## config.mk

```make
export PLATFORM = asap7
export DESIGN_NAME = video_mode_sequencer
export DESIGN_NICKNAME = d
export VERILOG_FILES = /design/src/rtl/video_mode_sequencer_pkg.sv /design/src/rtl/video_mode_sequencer_btn_debounce.sv /design/src/rtl/video_mode_sequencer.sv
export SDC_FILE = /design/constraint.sdc
export NUM_CORES = 1
export LEC_CHECK = 0
export BUFFER_PORTS_ARGS = -buffer_cell BUFx2_ASAP7_75t_R
export CAP_MARGIN = 20
export CORE_MARGIN = 1.2
export CORE_UTILIZATION = 65
export CORNER = TC
export DETAILED_ROUTE_END_ITERATION = 8
export PLACE_DENSITY = 0.88
export SLEW_MARGIN = 20
export SYNTH_ARGS = -nofsm -noshare
export SYNTH_HDL_FRONTEND = slang
export SYNTH_SLANG_ARGS = --single-unit
```

## constraint.sdc

```tcl
# times in ps, capacitances in fF
create_clock -name clk_pixel -period 495 [get_ports clk_pixel]
set_input_delay 99 -clock clk_pixel [delete_from_list [all_inputs] [get_ports clk_pixel]]
set_output_delay 99 -clock clk_pixel [all_outputs]
set_load 5 [all_outputs]
```

## src/rtl/video_mode_sequencer_pkg.sv

```systemverilog
// -----------------------------------------------------------------------------
// video_mode_sequencer_pkg
// Shared definitions for the pixel-clock video start-up sequencer: the state
// encoding that is also shown on the debug LEDs, and a width helper for the
// parameterised counters.
// -----------------------------------------------------------------------------
package video_mode_sequencer_pkg;

    localparam int STATE_W = 3;

    // Encodings 5..7 are never entered; the FSM returns them to ST_WAIT_LOCK.
    typedef enum logic [STATE_W-1:0] {
        ST_WAIT_LOCK = 3'd0,
        ST_SETTLE    = 3'd1,
        ST_SYNC      = 3'd2,
        ST_RUN       = 3'd3,
        ST_BLANK     = 3'd4
    } seq_state_t;

    // Bits needed to hold values 0..n-1, never less than one bit.
    function automatic int cnt_width(input int n);
        return (n > 2) ? $clog2(n) : 1;
    endfunction

endpackage

```

## src/rtl/video_mode_sequencer_btn_debounce.sv

```systemverilog
// -----------------------------------------------------------------------------
// video_mode_sequencer_btn_debounce
// Push-button conditioner: 2-flop synchronizer, stability counter and a
// one-cycle pulse on each debounced press.
// Ports:
//   clk      in  1  pixel clock
//   rst_n    in  1  active-low reset, already synchronised to clk
//   btn_raw  in  1  raw asynchronous button, active high
//   press    out 1  one-cycle pulse on the rising edge of the debounced value
// -----------------------------------------------------------------------------
module video_mode_sequencer_btn_debounce #(
    parameter int C_debounce_bits = 16
) (
    input  logic clk,
    input  logic rst_n,
    input  logic btn_raw,
    output logic press
);

    logic                       btn_meta;
    logic                       btn_s;
    logic                       stable;
    logic [C_debounce_bits-1:0] cnt;

    // The counter only runs while the synced input disagrees with the stable
    // value; the stable value follows after 2**C_debounce_bits disagreeing
    // samples in a row.
    always_ff @(posedge clk or negedge rst_n) begin
        if (!rst_n) begin
            btn_meta <= 1'b0;
            btn_s    <= 1'b0;
            stable   <= 1'b0;
            cnt      <= '0;
            press    <= 1'b0;
        end else begin
            btn_meta <= btn_raw;
            btn_s    <= btn_meta;
            press    <= 1'b0;
            if (btn_s == stable) begin
                cnt <= '0;
            end else if (&cnt) begin
                stable <= btn_s;
                cnt    <= '0;
                press  <= btn_s;
            end else begin
                cnt <= cnt + 1'b1;
            end
        end
    end

endmodule

```

## src/rtl/video_mode_sequencer.sv

```systemverilog
// -----------------------------------------------------------------------------
// video_mode_sequencer
// Start-up and run-time sequencer for the pixel-clock video path. Holds the
// timing generator in reset until the PLL has been locked for a settle period,
// un-blanks at a frame boundary, and steps the test pattern on a debounced
// button press at vsync with forced blank frames after each switch.
// Ports:
//   clk_pixel    in   1   pixel clock, the only clock
//   rst_n        in   1   asynchronous active-low reset
//   clk_locked   in   1   PLL lock (asynchronous)
//   btn_next     in   1   raw push button (asynchronous, active high)
//   vga_vsync    in   1   vsync pulse from the timing generator
//   vga_enable   out  1   run enable for the timing generator
//   blank_force  out  1   forces blanking into vga2dvid
//   pattern_sel  out  PW  test pattern index
//   seq_state    out  3   current state encoding for LED debug
// -----------------------------------------------------------------------------
module video_mode_sequencer
    import video_mode_sequencer_pkg::*;
#(
    parameter int C_settle_cycles = 1024,
    parameter int C_debounce_bits = 16,
    parameter int C_patterns      = 4,
    parameter int C_blank_frames  = 1,
    localparam int PW             = $clog2(C_patterns)
) (
    input  logic               clk_pixel,
    input  logic               rst_n,
    input  logic               clk_locked,
    input  logic               btn_next,
    input  logic               vga_vsync,
    output logic               vga_enable,
    output logic               blank_force,
    output logic [PW-1:0]      pattern_sel,
    output logic [STATE_W-1:0] seq_state
);

    localparam int SW = cnt_width(C_settle_cycles);
    localparam int FW = cnt_width(C_blank_frames + 1);
    // SETTLE leaves on the edge where the counter would reach C_settle_cycles-1.
    localparam logic [SW-1:0] SETTLE_LAST = SW'((C_settle_cycles >= 2) ? C_settle_cycles - 2 : 0);
    localparam logic [FW-1:0] BLANK_LAST  = FW'(C_blank_frames - 1);
    localparam logic [PW-1:0] PAT_LAST    = PW'(C_patterns - 1);

    logic [1:0]    rst_sync;
    logic          rst_n_sync;
    logic          lock_meta;
    logic          lock_s;
    logic          vsync_q;
    logic          vsync_rise;
    logic          press;
    logic          pending;
    logic          take_switch;
    logic [SW-1:0] settle_cnt;
    logic [FW-1:0] frame_cnt;
    seq_state_t    state;

    // Reset asserts immediately and releases two clean edges later.
    always_ff @(posedge clk_pixel or negedge rst_n) begin
        if (!rst_n) rst_sync <= 2'b00;
        else        rst_sync <= {rst_sync[0], 1'b1};
    end
    assign rst_n_sync = rst_sync[1];

    always_ff @(posedge clk_pixel or negedge rst_n_sync) begin
        if (!rst_n_sync) begin
            lock_meta <= 1'b0;
            lock_s    <= 1'b0;
            vsync_q   <= 1'b0;
        end else begin
            lock_meta <= clk_locked;
            lock_s    <= lock_meta;
            vsync_q   <= vga_vsync;
        end
    end

    video_mode_sequencer_btn_debounce #(
        .C_debounce_bits(C_debounce_bits)
    ) u_btn_debounce (
        .clk    (clk_pixel),
        .rst_n  (rst_n_sync),
        .btn_raw(btn_next),
        .press  (press)
    );

    // vsync from a generator held in reset carries no frame information.
    assign vsync_rise  = vga_vsync & ~vsync_q & vga_enable;
    assign take_switch = (state == ST_RUN) && lock_s && vsync_rise && pending;
    assign seq_state   = state;

    always_ff @(posedge clk_pixel or negedge rst_n_sync) begin
        if (!rst_n_sync) begin
            state       <= ST_WAIT_LOCK;
            vga_enable  <= 1'b0;
            blank_force <= 1'b1;
            pattern_sel <= '0;
            pending     <= 1'b0;
            settle_cnt  <= '0;
            frame_cnt   <= '0;
        end else begin
            case (state)
                ST_WAIT_LOCK: begin
                    vga_enable  <= 1'b0;
                    blank_force <= 1'b1;
                    settle_cnt  <= '0;
                    if (lock_s) begin
                        if (C_settle_cycles == 1) begin
                            state      <= ST_SYNC;
                            vga_enable <= 1'b1;
                        end else begin
                            state <= ST_SETTLE;
                        end
                    end
                end
                ST_SETTLE: begin
                    if (!lock_s) begin
                        state <= ST_WAIT_LOCK;
                    end else if (settle_cnt == SETTLE_LAST) begin
                        settle_cnt <= settle_cnt + 1'b1;
                        state      <= ST_SYNC;
                        vga_enable <= 1'b1;
                    end else begin
                        settle_cnt <= settle_cnt + 1'b1;
                    end
                end
                ST_SYNC, ST_RUN, ST_BLANK: begin
                    if (!lock_s) begin
                        state       <= ST_WAIT_LOCK;
                        vga_enable  <= 1'b0;
                        blank_force <= 1'b1;
                    end else if (state == ST_SYNC) begin
                        if (vsync_rise) begin
                            state       <= ST_RUN;
                            blank_force <= 1'b0;
                        end
                    end else if (state == ST_RUN) begin
                        if (take_switch) begin
                            pattern_sel <= (pattern_sel == PAT_LAST) ? '0 : pattern_sel + 1'b1;
                            blank_force <= 1'b1;
                            frame_cnt   <= '0;
                            state       <= ST_BLANK;
                        end
                    end else if (vsync_rise) begin
                        frame_cnt <= frame_cnt + 1'b1;
                        if (frame_cnt == BLANK_LAST) begin
                            state       <= ST_RUN;
                            blank_force <= 1'b0;
                        end
                    end
                end
                default: begin
                    state       <= ST_WAIT_LOCK;
                    vga_enable  <= 1'b0;
                    blank_force <= 1'b1;
                end
            endcase

            // A press arriving with the switching vsync is absorbed by the
            // switch; otherwise presses coalesce into the single pending bit.
            if (take_switch)  pending <= 1'b0;
            else if (press)   pending <= 1'b1;
        end
    end

endmodule

```

**After elaboration in Yosys (flattened, before gate mapping)**

Index checks and enable logic that the tools add are counted.

- Multiplexer cells: 35
- Eq/ne operators: 17
- Reduce and logical (&&, ||, !) cells: 16
- Add/sub/neg operators: 4
- Bitwise operators: 6

Operator list:

| cell | count |
|---|---|
| $mux W16 | 2 |
| $mux W3 | 10 |
| $pmux W10 S2 | 1 |
| $mux W1 | 17 |
| $reduce_and A17 Y1 | 1 |
| $add A16 B1 Y16 const B | 1 |
| $reduce_and A16 Y1 | 1 |
| $reduce_and A5 Y1 | 3 |
| $add A10 B1 Y10 const B | 1 |
| $eq A10 B10 Y1 const B | 1 |
| $mux W10 | 1 |
| $ne A2 B2 Y1 const B | 5 |
| $ne A5 B5 Y1 const B | 2 |
| $pmux W3 S3 | 1 |
| $ne A4 B4 Y1 const B | 2 |
| $eq A3 B2 Y1 const B | 2 |
| $reduce_and A6 Y1 | 1 |
| $reduce_bool A2 Y1 | 3 |
| $not A1 Y1 | 4 |
| $pmux W1 S2 | 2 |
| $eq A3 B1 Y1 const B | 1 |
| $eq A3 B3 Y1 const B | 1 |
| $logic_and A1 B1 Y1 | 3 |
| $logic_not A3 Y1 | 1 |
| 10 further kinds | 11 |

- Flip-flop bits (word level): 44
- Output and inout bits: 7
- Input bits: 5

**Logic depth before layout (Yosys ltp)**

Gate-level depths: netlist of run 1.

- Depth in word-level cells: 10
- Gate-level depth with buffers: 6
- Mapped depth without buffers: 5

**Hierarchy**

From an unflattened synthesis of run 1, not the netlist that was laid out.

- Cell total of the unflattened synthesis: 219
- Area total of the unflattened synthesis: 33.447 um^2

By module, submodules not included:

| module | instances | area an instance (um^2) | cells each |
|---|---|---|---|
| video_mode_sequencer | 1 | 19.800 | 133 |
| video_mode_sequencer_btn_debounce | 1 | 13.647 | 86 |

**Worst setup path after synthesis of run 1**

OpenSTA, ideal clock, no wires.

- Path type: register to register
- From: register u_btn_debounce.cnt[1]
- To: register u_btn_debounce.cnt[15]
- Stages on the path, launching flop included: 7
- Path buffers: 1
- Required time: 476.5 ps
- Data arrival time: 316.8 ps
- Slack: 159.7 ps
- Cells stage by stage: DFFASRHQNx1 OR5x1 OR5x1 BUFx3 OR4x1 XOR2x2 AND2x4

- Longest elaborated chain between the ends: 3

Ends and longest elaborated chain:

| what | RTL line | RTL |
|---|---|---|
| from (decl) | video_mode_sequencer_btn_debounce.sv:23 | `logic [C_debounce_bits-1:0] cnt;` |
| from (signal assigned) | video_mode_sequencer_btn_debounce.sv:46 | `cnt <= cnt + 1'b1;` |
| $add A16 B1 Y16 or $reduce_and A16 Y1 (tied branches) | video_mode_sequencer_btn_debounce.sv:46, video_mode_sequencer_btn_debounce.sv:41 |  |
| $mux W16 (*) | video_mode_sequencer_btn_debounce.sv:41 | `end else if (&cnt) begin` |
| $mux W16 (*) | video_mode_sequencer_btn_debounce.sv:39 | `if (btn_s == stable) begin` |

Mark *: on every way between the ends. The rest lies on a longest branch, timed or not.
A chain may end at the register's enable or synchronous reset.

**Worst setup path after layout of run 1**

- From: register state[0] (netlist: seq_state[0])
- To: output port seq_state[0]

RTL lines:

| what | RTL line | RTL |
|---|---|---|
| from (decl) | video_mode_sequencer.sv:56 | `seq_state_t state;` |
| from (signal assigned) | video_mode_sequencer.sv:93 | `state <= ST_WAIT_LOCK;` |
| from (signal assigned) | video_mode_sequencer.sv:108 | `state <= ST_SYNC;` |
| from (signal assigned) | video_mode_sequencer.sv:111 | `state <= ST_SETTLE;` |
| to (decl) | video_mode_sequencer.sv:35 | `output logic [STATE_W-1:0] seq_state` |

No word-level cell between the ends.

==> metrics.md, run 1 <==
| Metric | Value |
|---|---|
| Power Dens Cells | `5100 mW/mm²` |
| Mean routed wirelength per cell | `1.50 µm` |
| Setup TNS | `0 ps` |
| Initial core utilization | `68.3%` |
| Row cnt | `25` |
| WL M2 | `176 µm` |
| RePlAce Congestion | `0.579` |
| Worst-Margin Slew | `203 ps` |
| FF-to-FF path depth | `5` |
| R2r endpoint | `u_btn_debounce.cnt[15]` |
| Share of layout cells above drive strength 1 | `22.8%` |
| Cts bufs inserted | `5` |
| DRC | `0` |
| First-pass detailed-route iteration total | `3` |
| Slowest cell delay on critical path | `~100 ps` |
| Ant diodes | `0` |
| Non-filler instance count after layout | `309` |
| R2r startpoint | `u_btn_debounce.cnt[1]` |
| Final Cycle Share | `between 70% and 80%` |
| Critical Path Source Type | `flop` |
| Avg Synthesized Cell Area | `0.158 µm²` |
| Cell Area, Placed | `35.6 µm²` |
| HPWL Detailed | `338 µm` |
| Finished Cell Area | `around 36 µm²` |
| Core Area | `around 47 µm²` |
| Clock Skew | `slightly above 6 ps` |
| Vias in the first global route | `between 1,500 and 2,000` |
| Clock Tree Buf Depth | `2` |
| Crit. Startpoint | `seq_state[0]` |
| Syn-to-layout area delta | `14.0%` |
| Max VDD drop | `1.38 mV` |
| Synth Instances | `202` |
| CP required | `a little under 400 ps` |
| Fmax achieved | `2670 MHz` |
| GRT Total Usage | `7.00%` |
| Root Buffer | `BUFx2` |
| Commonest non-fill, non-tap cell in the layout | `TIEHIx1` |
| Clock power share | `slightly below 30%` |
| Clock latency on the worst-skew pair | `56 ps` |
| WL final | `463 µm` |
| Total power | `0.185 mW` |
| Int Pwr | `approximately 0.12 mW` |
| DR vias/cell | `approximately 6.4` |
| Antenna viol nets, final | `0` |
| CP bufs+invs | `2` |
| Final setup viols | `0` |
| Top delay family on crit path | `buffers and inverters` |
| Iter 0 DRT Violations | `44` |
| M4 WL | `approximately 27 µm` |
| Net Switching | `0.0697 mW` |
| Largest cells by area after synthesis | `DFFASRHQNx1 (52%), AND3x1 (4.9%), XOR2x2 (4.5%)` |
| Hold Fails Final Rpt | `0` |
| Pleak | `23.3 nW` |
| Final Core Density | `between 70% and 80%` |
| Total gr overflow | `0` |
| CTS H-Tree Depth | `2` |
| Largest net degree at the start of global routing | `26` |
| Synth Cell Area | `between 30 and 40 µm²` |
| CTS Hold Bufs | `0` |
| Crit path depth | `2` |
| Max Slew Vio Count | `0` |
| Die area | `88.4 µm²` |
| Sequential group share of total power | `45.5%` |
| Die height | `9.40 µm` |
| DR WL M3 | `243 µm` |
| Synth Register Bits | `44` |
| CTS resizes | `0` |
| R2r setup slk | `between 100 and 150 ps` |
| Yosys top cell area share | `between 50% and 60%` |
| Crit-path slowest cell | `DFFASRHQNx1` |
| CP arrival | `275 ps` |
| Most used DFF post-synth | `DFFASRHQNx1` |
| DP Cell Count | `301` |
| IO Port Bufs | `11` |
| Reg clk slew, reported paths | `~40 ps` |
| Crit path max fanout | `13` |
| Library cells used by synthesis | `28` |
| Cell accounting for the most synthesized area | `DFFASRHQNx1` |
| CTS tree | `built` |
| Kind of critical path | `flop to output port` |
| Crit path capture type | `output port` |
| I/O Pins | `12` |
| Max Used Layer | `M5` |
| Die X | `9.40 µm` |
| Hold Path Class | `input pin to async pin` |
| Commonest non-fill, non-tap cells in the layout | `TIEHIx1 (45), DFFASRHQNx1 (44), INVx1 (20), AND3x1 (18), BUFx2 (17)` |
| Final Net Count | `between 200 and 300` |
| Post-CTS Setup Inserts | `0` |
| Sequential share of the synthesized area | `between 50% and 60%` |
| Crit path to | `seq_state[0]` |
| Clk sink count | `44` |
| DR vias | `1,993` |
| Combinational power share | `24.9%` |
| Async SR Flop Fraction | `100%` |
| CP Cell Sequence | `INVx1 -> BUFx2` |
| Warnings from Yosys | `1` |
| Status | `finished, final reports clean` |
| Crit path time final | `374 ps` |
| First-pass GRT wire length | `between 800 and 900 µm` |
| Rel. slew slack | `36.5%` |
| Net Sw Frac | `37.6%` |
| Max_cap viols | `0` |
| Unrepaired setup endpoints after global routing | `false` |
-- synth_stat cells (2+ instances only) --
master,count
XNOR2x2,3
NOR2x1,4
AO32x1,3
DFFASRHQNx1,44
AO21x1,9
OR3x1,8
AND5x1,2
OR2x2,8
XOR2x2,9
OA21x2,2
OAI21x1,10
OR4x1,11
INVx1,20
AOI21x1,3
AND3x1,18
OR5x1,6
AND2x2,13
NAND2x1,13
BUFx2,6
AOI221x1,2
-- stage by stage --
| step | hold slack [ps] | setup WS, ps |
|---|---|---|
| after floorplan | 46.6 | 160 |
| after global placement | 48.2 | 148 |
| after detailed placement | 48.8 | 146 |
| after CTS | 24.7 | 123 |
| after global routing | 19.5 | 107 |
| final | 24.7 | 121 |
-- worst reg2reg max path, stage delays in order (launching register included) --
cell and delay [ps]:
DFFASRHQNx1 79, OR5x1 68, OR5x1 79, OR4x1 58, XOR2x2 41, AND2x4 18
-- power groups by stage --
stage | sequential [mW] | clock [mW] | combinational, mW
finish | 0.0844 | 0.0548 | 0.0462
global route | 0.0852 | 0.0585 | 0.0491
CTS | 0.0842 | 0.0551 | 0.0459
detailed placement | 0.0868 | 0 | 0.0458
global placement | 0.0867 | 0 | 0.0453
floorplan | 0.0823 | 0 | 0.0456
-- registers in the layout (all words and copies together) (netlist names) --
signal and flops:
u_btn_debounce.cnt 16, lock_s 1, vga_enable 1, pattern_sel 2, u_btn_debounce.press 1, u_btn_debounce.btn_s 1, pending 1, seq_state 3
lock_meta 1, frame_cnt 1, u_btn_debounce.stable 1, blank_force 1, settle_cnt 10, rst_sync 2, u_btn_debounce.btn_meta 1, vsync_q 1
-- final cells by class --
cell class                 count  area, µm²
clock inverter                 1     0.0729
tie                           45       1.97
tap                           50       1.46
clock buffer                   7      0.642
inverter                      20      0.875
timing repair buffer          12      0.889
sequential                    44       16.7
fill                         216       10.3
multi-input combinational    130       13.7
-- logic make-up after synthesis --
kind of cell,Yosys count,synth area share (%)
compound gates,33,12.3
simple gates,85,24.8
flops,44,52.4
xor+xnor,12,6.04
other cells,1,0.137
buf+inv,27,4.39
-- worst min-delay path by stage --
stage	endpoint	cells past startpoint	from
after floorplan	lock_s	1	lock_meta
after global placement	rst_sync[1]	1	rst_sync[0]
after detailed placement	lock_s	1	lock_meta
after CTS	rst_sync[0]	1	rst_n
after global routing	rst_sync[0]	1	rst_n
final	rst_sync[0]	1	rst_n
-- routing by layer --
layer  vias to the layer above  global-route usage, %
M7                           -                      0
M5                           0                   2.46
M1                         765                      -
M6                           0                      0
M2                        1112                   15.7
M3                          99                   14.0
M4                          17                   2.04
Note: power is estimated with default switching activity, not from simulation.
==> run 2: changes to the inputs <==
- CORE_UTILIZATION: 65 -> 60
- PLACE_DENSITY: 0.88 -> 0.82
- clock period: 495 -> 370 ps (I/O delays scaled with it)
==> metrics.md, run 2 (synthesized netlist as in run 1, its figures left out) <==
| Metric | Value |
|---|---|
| Iter 0 DRT Violations | `46 (+4.5%)` |
| GRT Total Usage | `6.69% (-0.31 points)` |
| CTS H-Tree Depth | `2 (unchanged)` |
| Crit path capture type | `flop` |
| CTS tree | `built` |
| First-pass GRT wire length | `798 µm (-1.4%)` |
| Non-filler instance count after layout | `316 (+2.3%)` |
| Die area | `93.8 µm² (+6.2%)` |
| Max_cap viols | `0 (unchanged)` |
| Die X | `9.69 µm (+3.0%)` |
| Final Net Count | `268 (+1.9%)` |
| Clock latency on the worst-skew pair | `56 ps (about the same)` |
| Largest register FFs | `16 (unchanged)` |
| I/O Pins | `12 (unchanged)` |
| Ant diodes | `0 (unchanged)` |
| IO Port Bufs | `11 (unchanged)` |
| First-pass detailed-route iteration total | `4 (+1)` |
| Total gr overflow | `0 (unchanged)` |
| WL final | `462 µm (-0.22%)` |
| Crit path max fanout | `7 (-6)` |
| Hold Fails Final Rpt | `0 (unchanged)` |
| Antenna viol nets, final | `0 (unchanged)` |
| Largest register by flop count | `u_btn_debounce.cnt` |
| Mean routed wirelength per cell | `1.46 µm (-2.4%)` |
| Hold Path Class | `input pin to flop` |
| RePlAce Congestion | `0.582 (+0.59%)` |
| Register Area | `16.7 µm² (unchanged)` |
| CP required | `407 ps (+11 ps)` |
| Final Cycle Share | `90.2%` |
| Share of layout cells above drive strength 1 | `24.2% (+1.5 points)` |
| Max Slew Vio Count | `0 (unchanged)` |
| CTS resizes | `0 (unchanged)` |
| Worst-Margin Slew | `96.5 ps (-107 ps)` |
| CP arrival | `371 ps (+95 ps)` |
| Area taken by multi-input logic gates | `13.7 µm² (unchanged)` |
| Row cnt | `26 (+4.0%)` |
| DR vias | `2,009 (+0.80%)` |
| Max VDD drop | `2.74 mV (+98%)` |
| Setup TNS | `0 ps (unchanged)` |
| Final setup viols | `0 (unchanged)` |
| Unrepaired setup endpoints after global routing | `false` |
| Vias in the first global route | `1,805 (-3.0%)` |
| Rel. slew slack | `69.8% (+33 points)` |
| Commonest non-fill, non-tap cells in the layout | `TIEHIx1 (45), DFFASRHQNx1 (44), INVx1 (20), AND3x1 (18), BUFx2 (18)` |
| DP Cell Count | `307 (+2.0%)` |
| DRC | `0 (unchanged)` |
| Syn-to-layout area delta | `15.5%` |
| Reg clk slew, reported paths | `39 ps (about the same)` |
| Die height | `9.69 µm (+3.0%)` |
| Root Buffer | `BUFx2` |
| Power Dens Cells | `6790 mW/mm² (+33%)` |
| Largest net degree at the start of global routing | `33 (+27%)` |
| Core Area | `50.8 µm² (+8.9%)` |
| Clk sink count | `44 (unchanged)` |
| Commonest non-fill, non-tap cell in the layout | `TIEHIx1` |
| Kind of critical path | `flop to flop` |
| Cts bufs inserted | `5 (unchanged)` |
| Clock Skew | `6.40 ps (+0.204 ps)` |
| DR vias/cell | `6.36 (-1.4%)` |
| Pleak | `24.0 nW (+2.9%)` |
| Status | `finished, final reports clean` |
| Critical Path Source Type | `flop` |
| # fillers | `268 (+24%)` |
| Initial core utilization | `62.7% (-5.6 points)` |
| Total power | `0.250 mW (+35%)` |
| Final Core Density | `72.4% (-5.4 points)` |
| Fmax achieved | `roughly 3000 MHz` |
| Clock Tree Buf Depth | `2 (unchanged)` |
| Crit path time final | `334 ps` |
| HPWL Detailed | `344 µm (+1.7%)` |
run 2: per-stage QoR:
step | setup slack (ps) | area, µm² | hold WS, ps
2_1_floorplan | 34.7 | 33.8 | 46.6
3_3_place_gp | 49.7 | 36.0 | 47.3
3_5_place_dp | 41.0 | 36.0 | 48.2
4_1_cts | 37.8 | 36.8 | 11.2
5_1_grt | 27.8 | 36.8 | 7.24
6_report | 36.2 | 36.8 | 12.1
run 2: final timing paths:
check / depth (start not counted) / slack (ps) / end / start
setup / recovery: 6 / 36 / u_btn_debounce.cnt[12] / u_btn_debounce.cnt[1]
hold / removal: 1 / 12 / lock_meta / clk_locked
setup reg to reg: 6 / 36 / u_btn_debounce.cnt[12] / u_btn_debounce.cnt[1]
hold reg to reg: 1 / 40 / lock_s / lock_meta
max in group asynchronous: 2 / 209 / settle_cnt[9] / rst_sync[1]
min in group asynchronous: 2 / 16 / rst_sync[1] / rst_n
run 2: routing by layer:
layer	wire length, µm	global-route usage (%)	vias up
M6	0	0	0
M5	11	2.00	2
M3	250	13.5	102
M4	27	2.24	14
M2	172	15.0	1116
M7	0	0	-
M1	-	-	775
run 2: cell type report:
cell class / count / share of cell area [%]
clock buffers: 7 / 1.74
flip-flops and latches: 44 / 45.3
well taps: 52 / 4.12
tie cells: 45 / 5.35
clock inverters: 1 / 0.198
inverters: 20 / 2.38
multi-input cells: 130 / 37.3
repair buffers: 17 / 3.57
run 2: critical path, stage by stage (launching register included):
cell and delay, ps:
DFFASRHQNx1 80, OR5x1 68, OR5x1 56, BUFx3 29, OR3x1 39, OR2x2 30
AOI21x1 13
run 2: repair_timing:
| action | CTS | global route |
|---|---|---|
| hold buffers | 1 | 0 |
| endpoints found under the setup margin | 0 | 0 |
| setup buffers | 0 | 0 |
| hold endpoints to repair | 2 | 0 |
run 2: power by group:
part	leakage (nW)	switching [mW]	internal (mW)	total, mW
Clock	0.793	0.0443	0.0288	0.0731
Sequential	6.76	0.00745	0.100	0.108
Combinational	16.4	0.0411	0.0280	0.0690
Total	24.0	0.0928	0.157	0.250
==> run 3: changes to the inputs <==
- clock period: 370 -> 360 ps (I/O delays scaled with it)
==> metrics.md, run 3 (synthesized netlist as in run 1, its figures left out) <==
| Metric | Value |
|---|---|
| Most frequent CP cell | `OR5x1` |
| CTS tree | `built` |
| Commonest non-fill, non-tap cell in the layout | `TIEHIx1` |
| Clock latency on the worst-skew pair | `57 ps (+2 ps)` |
| Final setup viols | `0 (unchanged)` |
| Slowest cell delay on critical path | `80 ps (about the same)` |
| Syn-to-layout area delta | `16.6%` |
| WL final | `471 µm (+1.9%)` |
| Largest register FFs | `16 (unchanged)` |
| Setup TNS | `0 ps (unchanged)` |
| CP arrival | `357 ps (-13 ps)` |
| CP required | `403 ps (-4 ps)` |
| I/O Pins | `12 (unchanged)` |
| First-pass GRT wire length | `825 µm (+3.4%)` |
| Largest net degree at the start of global routing | `31 (-6.1%)` |
| Cts bufs inserted | `5 (unchanged)` |
| CP Cell Sequence | `OR5x1 -> OR5x1 -> OR4x1 -> XOR2x2 -> AND2x4` |
| Sequential group share of total power | `43.5% (+0.4 points)` |
| IO Port Bufs | `11 (unchanged)` |
| Largest register by flop count | `u_btn_debounce.cnt` |
| Clock Skew | `6.61 ps (+0.212 ps)` |
| RePlAce Congestion | `0.582 (about the same)` |
| DR vias/cell | `6.40 (+0.71%)` |
| Crit path time final | `315 ps (-19.2 ps)` |
| Core Area | `50.8 µm² (unchanged)` |
| Initial core utilization | `62.7% (unchanged)` |
| Max_cap viols | `0 (unchanged)` |
| Net Switching | `0.102 mW (+9.8%)` |
| Commonest non-fill, non-tap cells in the layout | `TIEHIx1 (45), DFFASRHQNx1 (44), INVx1 (20), AND3x1 (18), BUFx2 (17)` |
| DRC | `0 (unchanged)` |
| Max Slew Vio Count | `0 (unchanged)` |
| Hold Fails Final Rpt | `0 (unchanged)` |
| # fillers | `261 (-2.6%)` |
| Pleak | `24.3 nW (+1.5%)` |
| Total gr overflow | `0 (unchanged)` |
| Kind of critical path | `flop to flop` |
| Max VDD drop | `2.22 mV (-19%)` |
| First-pass detailed-route iteration total | `3 (-1)` |
| Rel. slew slack | `64.4% (-5.5 points)` |
| Unrepaired setup endpoints after global routing | `false` |
| Antenna viol nets, final | `0 (unchanged)` |
| Crit path capture type | `flop` |
| Reg clk slew, reported paths | `45 ps (+7 ps)` |
| Net Sw Frac | `40.2% (+3.1 points)` |
| CTS resizes | `0 (unchanged)` |
| Row cnt | `26 (unchanged)` |
| DR vias | `2,036 (+1.3%)` |
| Fmax achieved | `3180 MHz (+6.1%)` |
| Clock Tree Buf Depth | `2 (unchanged)` |
| Int Pwr | `0.151 mW (-3.5%)` |
| Die height | `9.69 µm (unchanged)` |
| Combinational power share | `28.0% (+0.4 points)` |
| Power Dens Cells | `6820 mW/mm² (+0.45%)` |
| Critical Path Source Type | `flop` |
| Clk sink count | `44 (unchanged)` |
| Final Net Count | `270 (+0.75%)` |
| GRT Total Usage | `6.84% (+0.14 points)` |
| Die area | `93.8 µm² (unchanged)` |
| Iter 0 DRT Violations | `21 (-54%)` |
| Crit path max fanout | `4 (-3)` |
| Ant diodes | `0 (unchanged)` |
| Worst-Margin Slew | `114 ps (+17.5 ps)` |
| Hold Path Class | `input pin to flop` |
| Share of layout cells above drive strength 1 | `24.8% (+0.57 points)` |
| Final Core Density | `73.1% (+0.69 points)` |
| Mean routed wirelength per cell | `1.48 µm (+1.3%)` |
| Status | `finished, final reports clean` |
| Final Cycle Share | `87.4% (-2.8 points)` |
| CTS H-Tree Depth | `2 (unchanged)` |
| Vias in the first global route | `1,870 (+3.6%)` |
| HPWL Detailed | `367 µm (+6.6%)` |
| CP bufs+invs | `0 (-1)` |
| Post-CTS Setup Inserts | `0 (unchanged)` |
| Top delay family on crit path | `simple AND/OR/NAND/NOR gates` |
| Root Buffer | `BUFx2` |
| Clock power share | `28.5% (-0.8 points)` |
| Die X | `9.69 µm (unchanged)` |
| Crit-path slowest cell | `DFFASRHQNx1` |
## run 3: cell types whose count changed in the layout (fill, tap and decap cells not counted), sizes merged
| cell | delta |
|---|---|
| CKINVDC | +1 |
| INV | +1 |
## run 3: path summary, 6_finish.rpt
path / start / endpoint / slack [ps] / cells past startpoint
max: u_btn_debounce.cnt[1] / u_btn_debounce.cnt[15] / 45 / 5
min: clk_locked / lock_meta / 6 / 1
max reg2reg: u_btn_debounce.cnt[1] / u_btn_debounce.cnt[15] / 45 / 5
min reg2reg: u_btn_debounce.btn_meta / u_btn_debounce.btn_s / 46 / 1
max in group asynchronous: rst_sync[1] / u_btn_debounce.cnt[0] / 185 / 2
min in group asynchronous: rst_n / rst_sync[0] / 10 / 2
## run 3: through the flow
step                      std cells  hold WS (ps)  worst slack (ps)  instance area, µm²  total power [mW]
after floorplan                 246          46.6              24.7                33.8             0.176
after global placement          309          47.8              54.6                36.2             0.184
after detailed placement        309          47.9              50.2                36.2             0.185
after CTS                       318          4.90              44.0                37.1             0.255
after global routing            318          1.03              36.3                37.1             0.264
final                           318          5.70              45.4                37.1             0.253
## run 3: final cells by class
type                    instances  area, µm²  share of cell area, %
repair buffers                 19       1.49                   4.00
tie cells                      45       1.97                   5.30
clock inverters                 3      0.525                   1.41
clock buffers                   5      0.365                  0.981
inverters                      20      0.875                   2.35
multi-input cells             130       13.7                   37.0
flip-flops and latches         44       16.7                   44.9
well taps                      52       1.52                   4.08
## run 3: worst reg2reg max path, stage by stage (launching register included)
cell and delay, ps:
DFFASRHQNx1 80, OR5x1 56, OR5x1 53, OR4x1 53, XOR2x2 42, AND2x4 18
## run 3: timing repair
action / CTS / global route
endpoints found under the setup margin: 0 / 0
hold buffers: 1 / 0
endpoints found under the hold margin: 2 / 0
## run 3: per-layer routing
layer / GRT usage (%) / up-vias / wire (µm)
M1: - / 779 / -
M2: 15.1 / 1135 / 170
M3: 14.6 / 109 / 254
M4: 1.88 / 13 / 39
M5: 1.54 / 0 / 8
M6: 0 / 0 / 0
M7: 0 / - / 0
## run 3: power groups by stage
stage	combinational, mW	clock, mW	sequential (mW)
final	0.0709	0.0721	0.110
after floorplan	0.0626	0	0.113
after global placement	0.0700	0	0.114
after global routing	0.0752	0.0774	0.111
after detailed placement	0.0708	0	0.114
after CTS	0.0711	0.0733	0.110
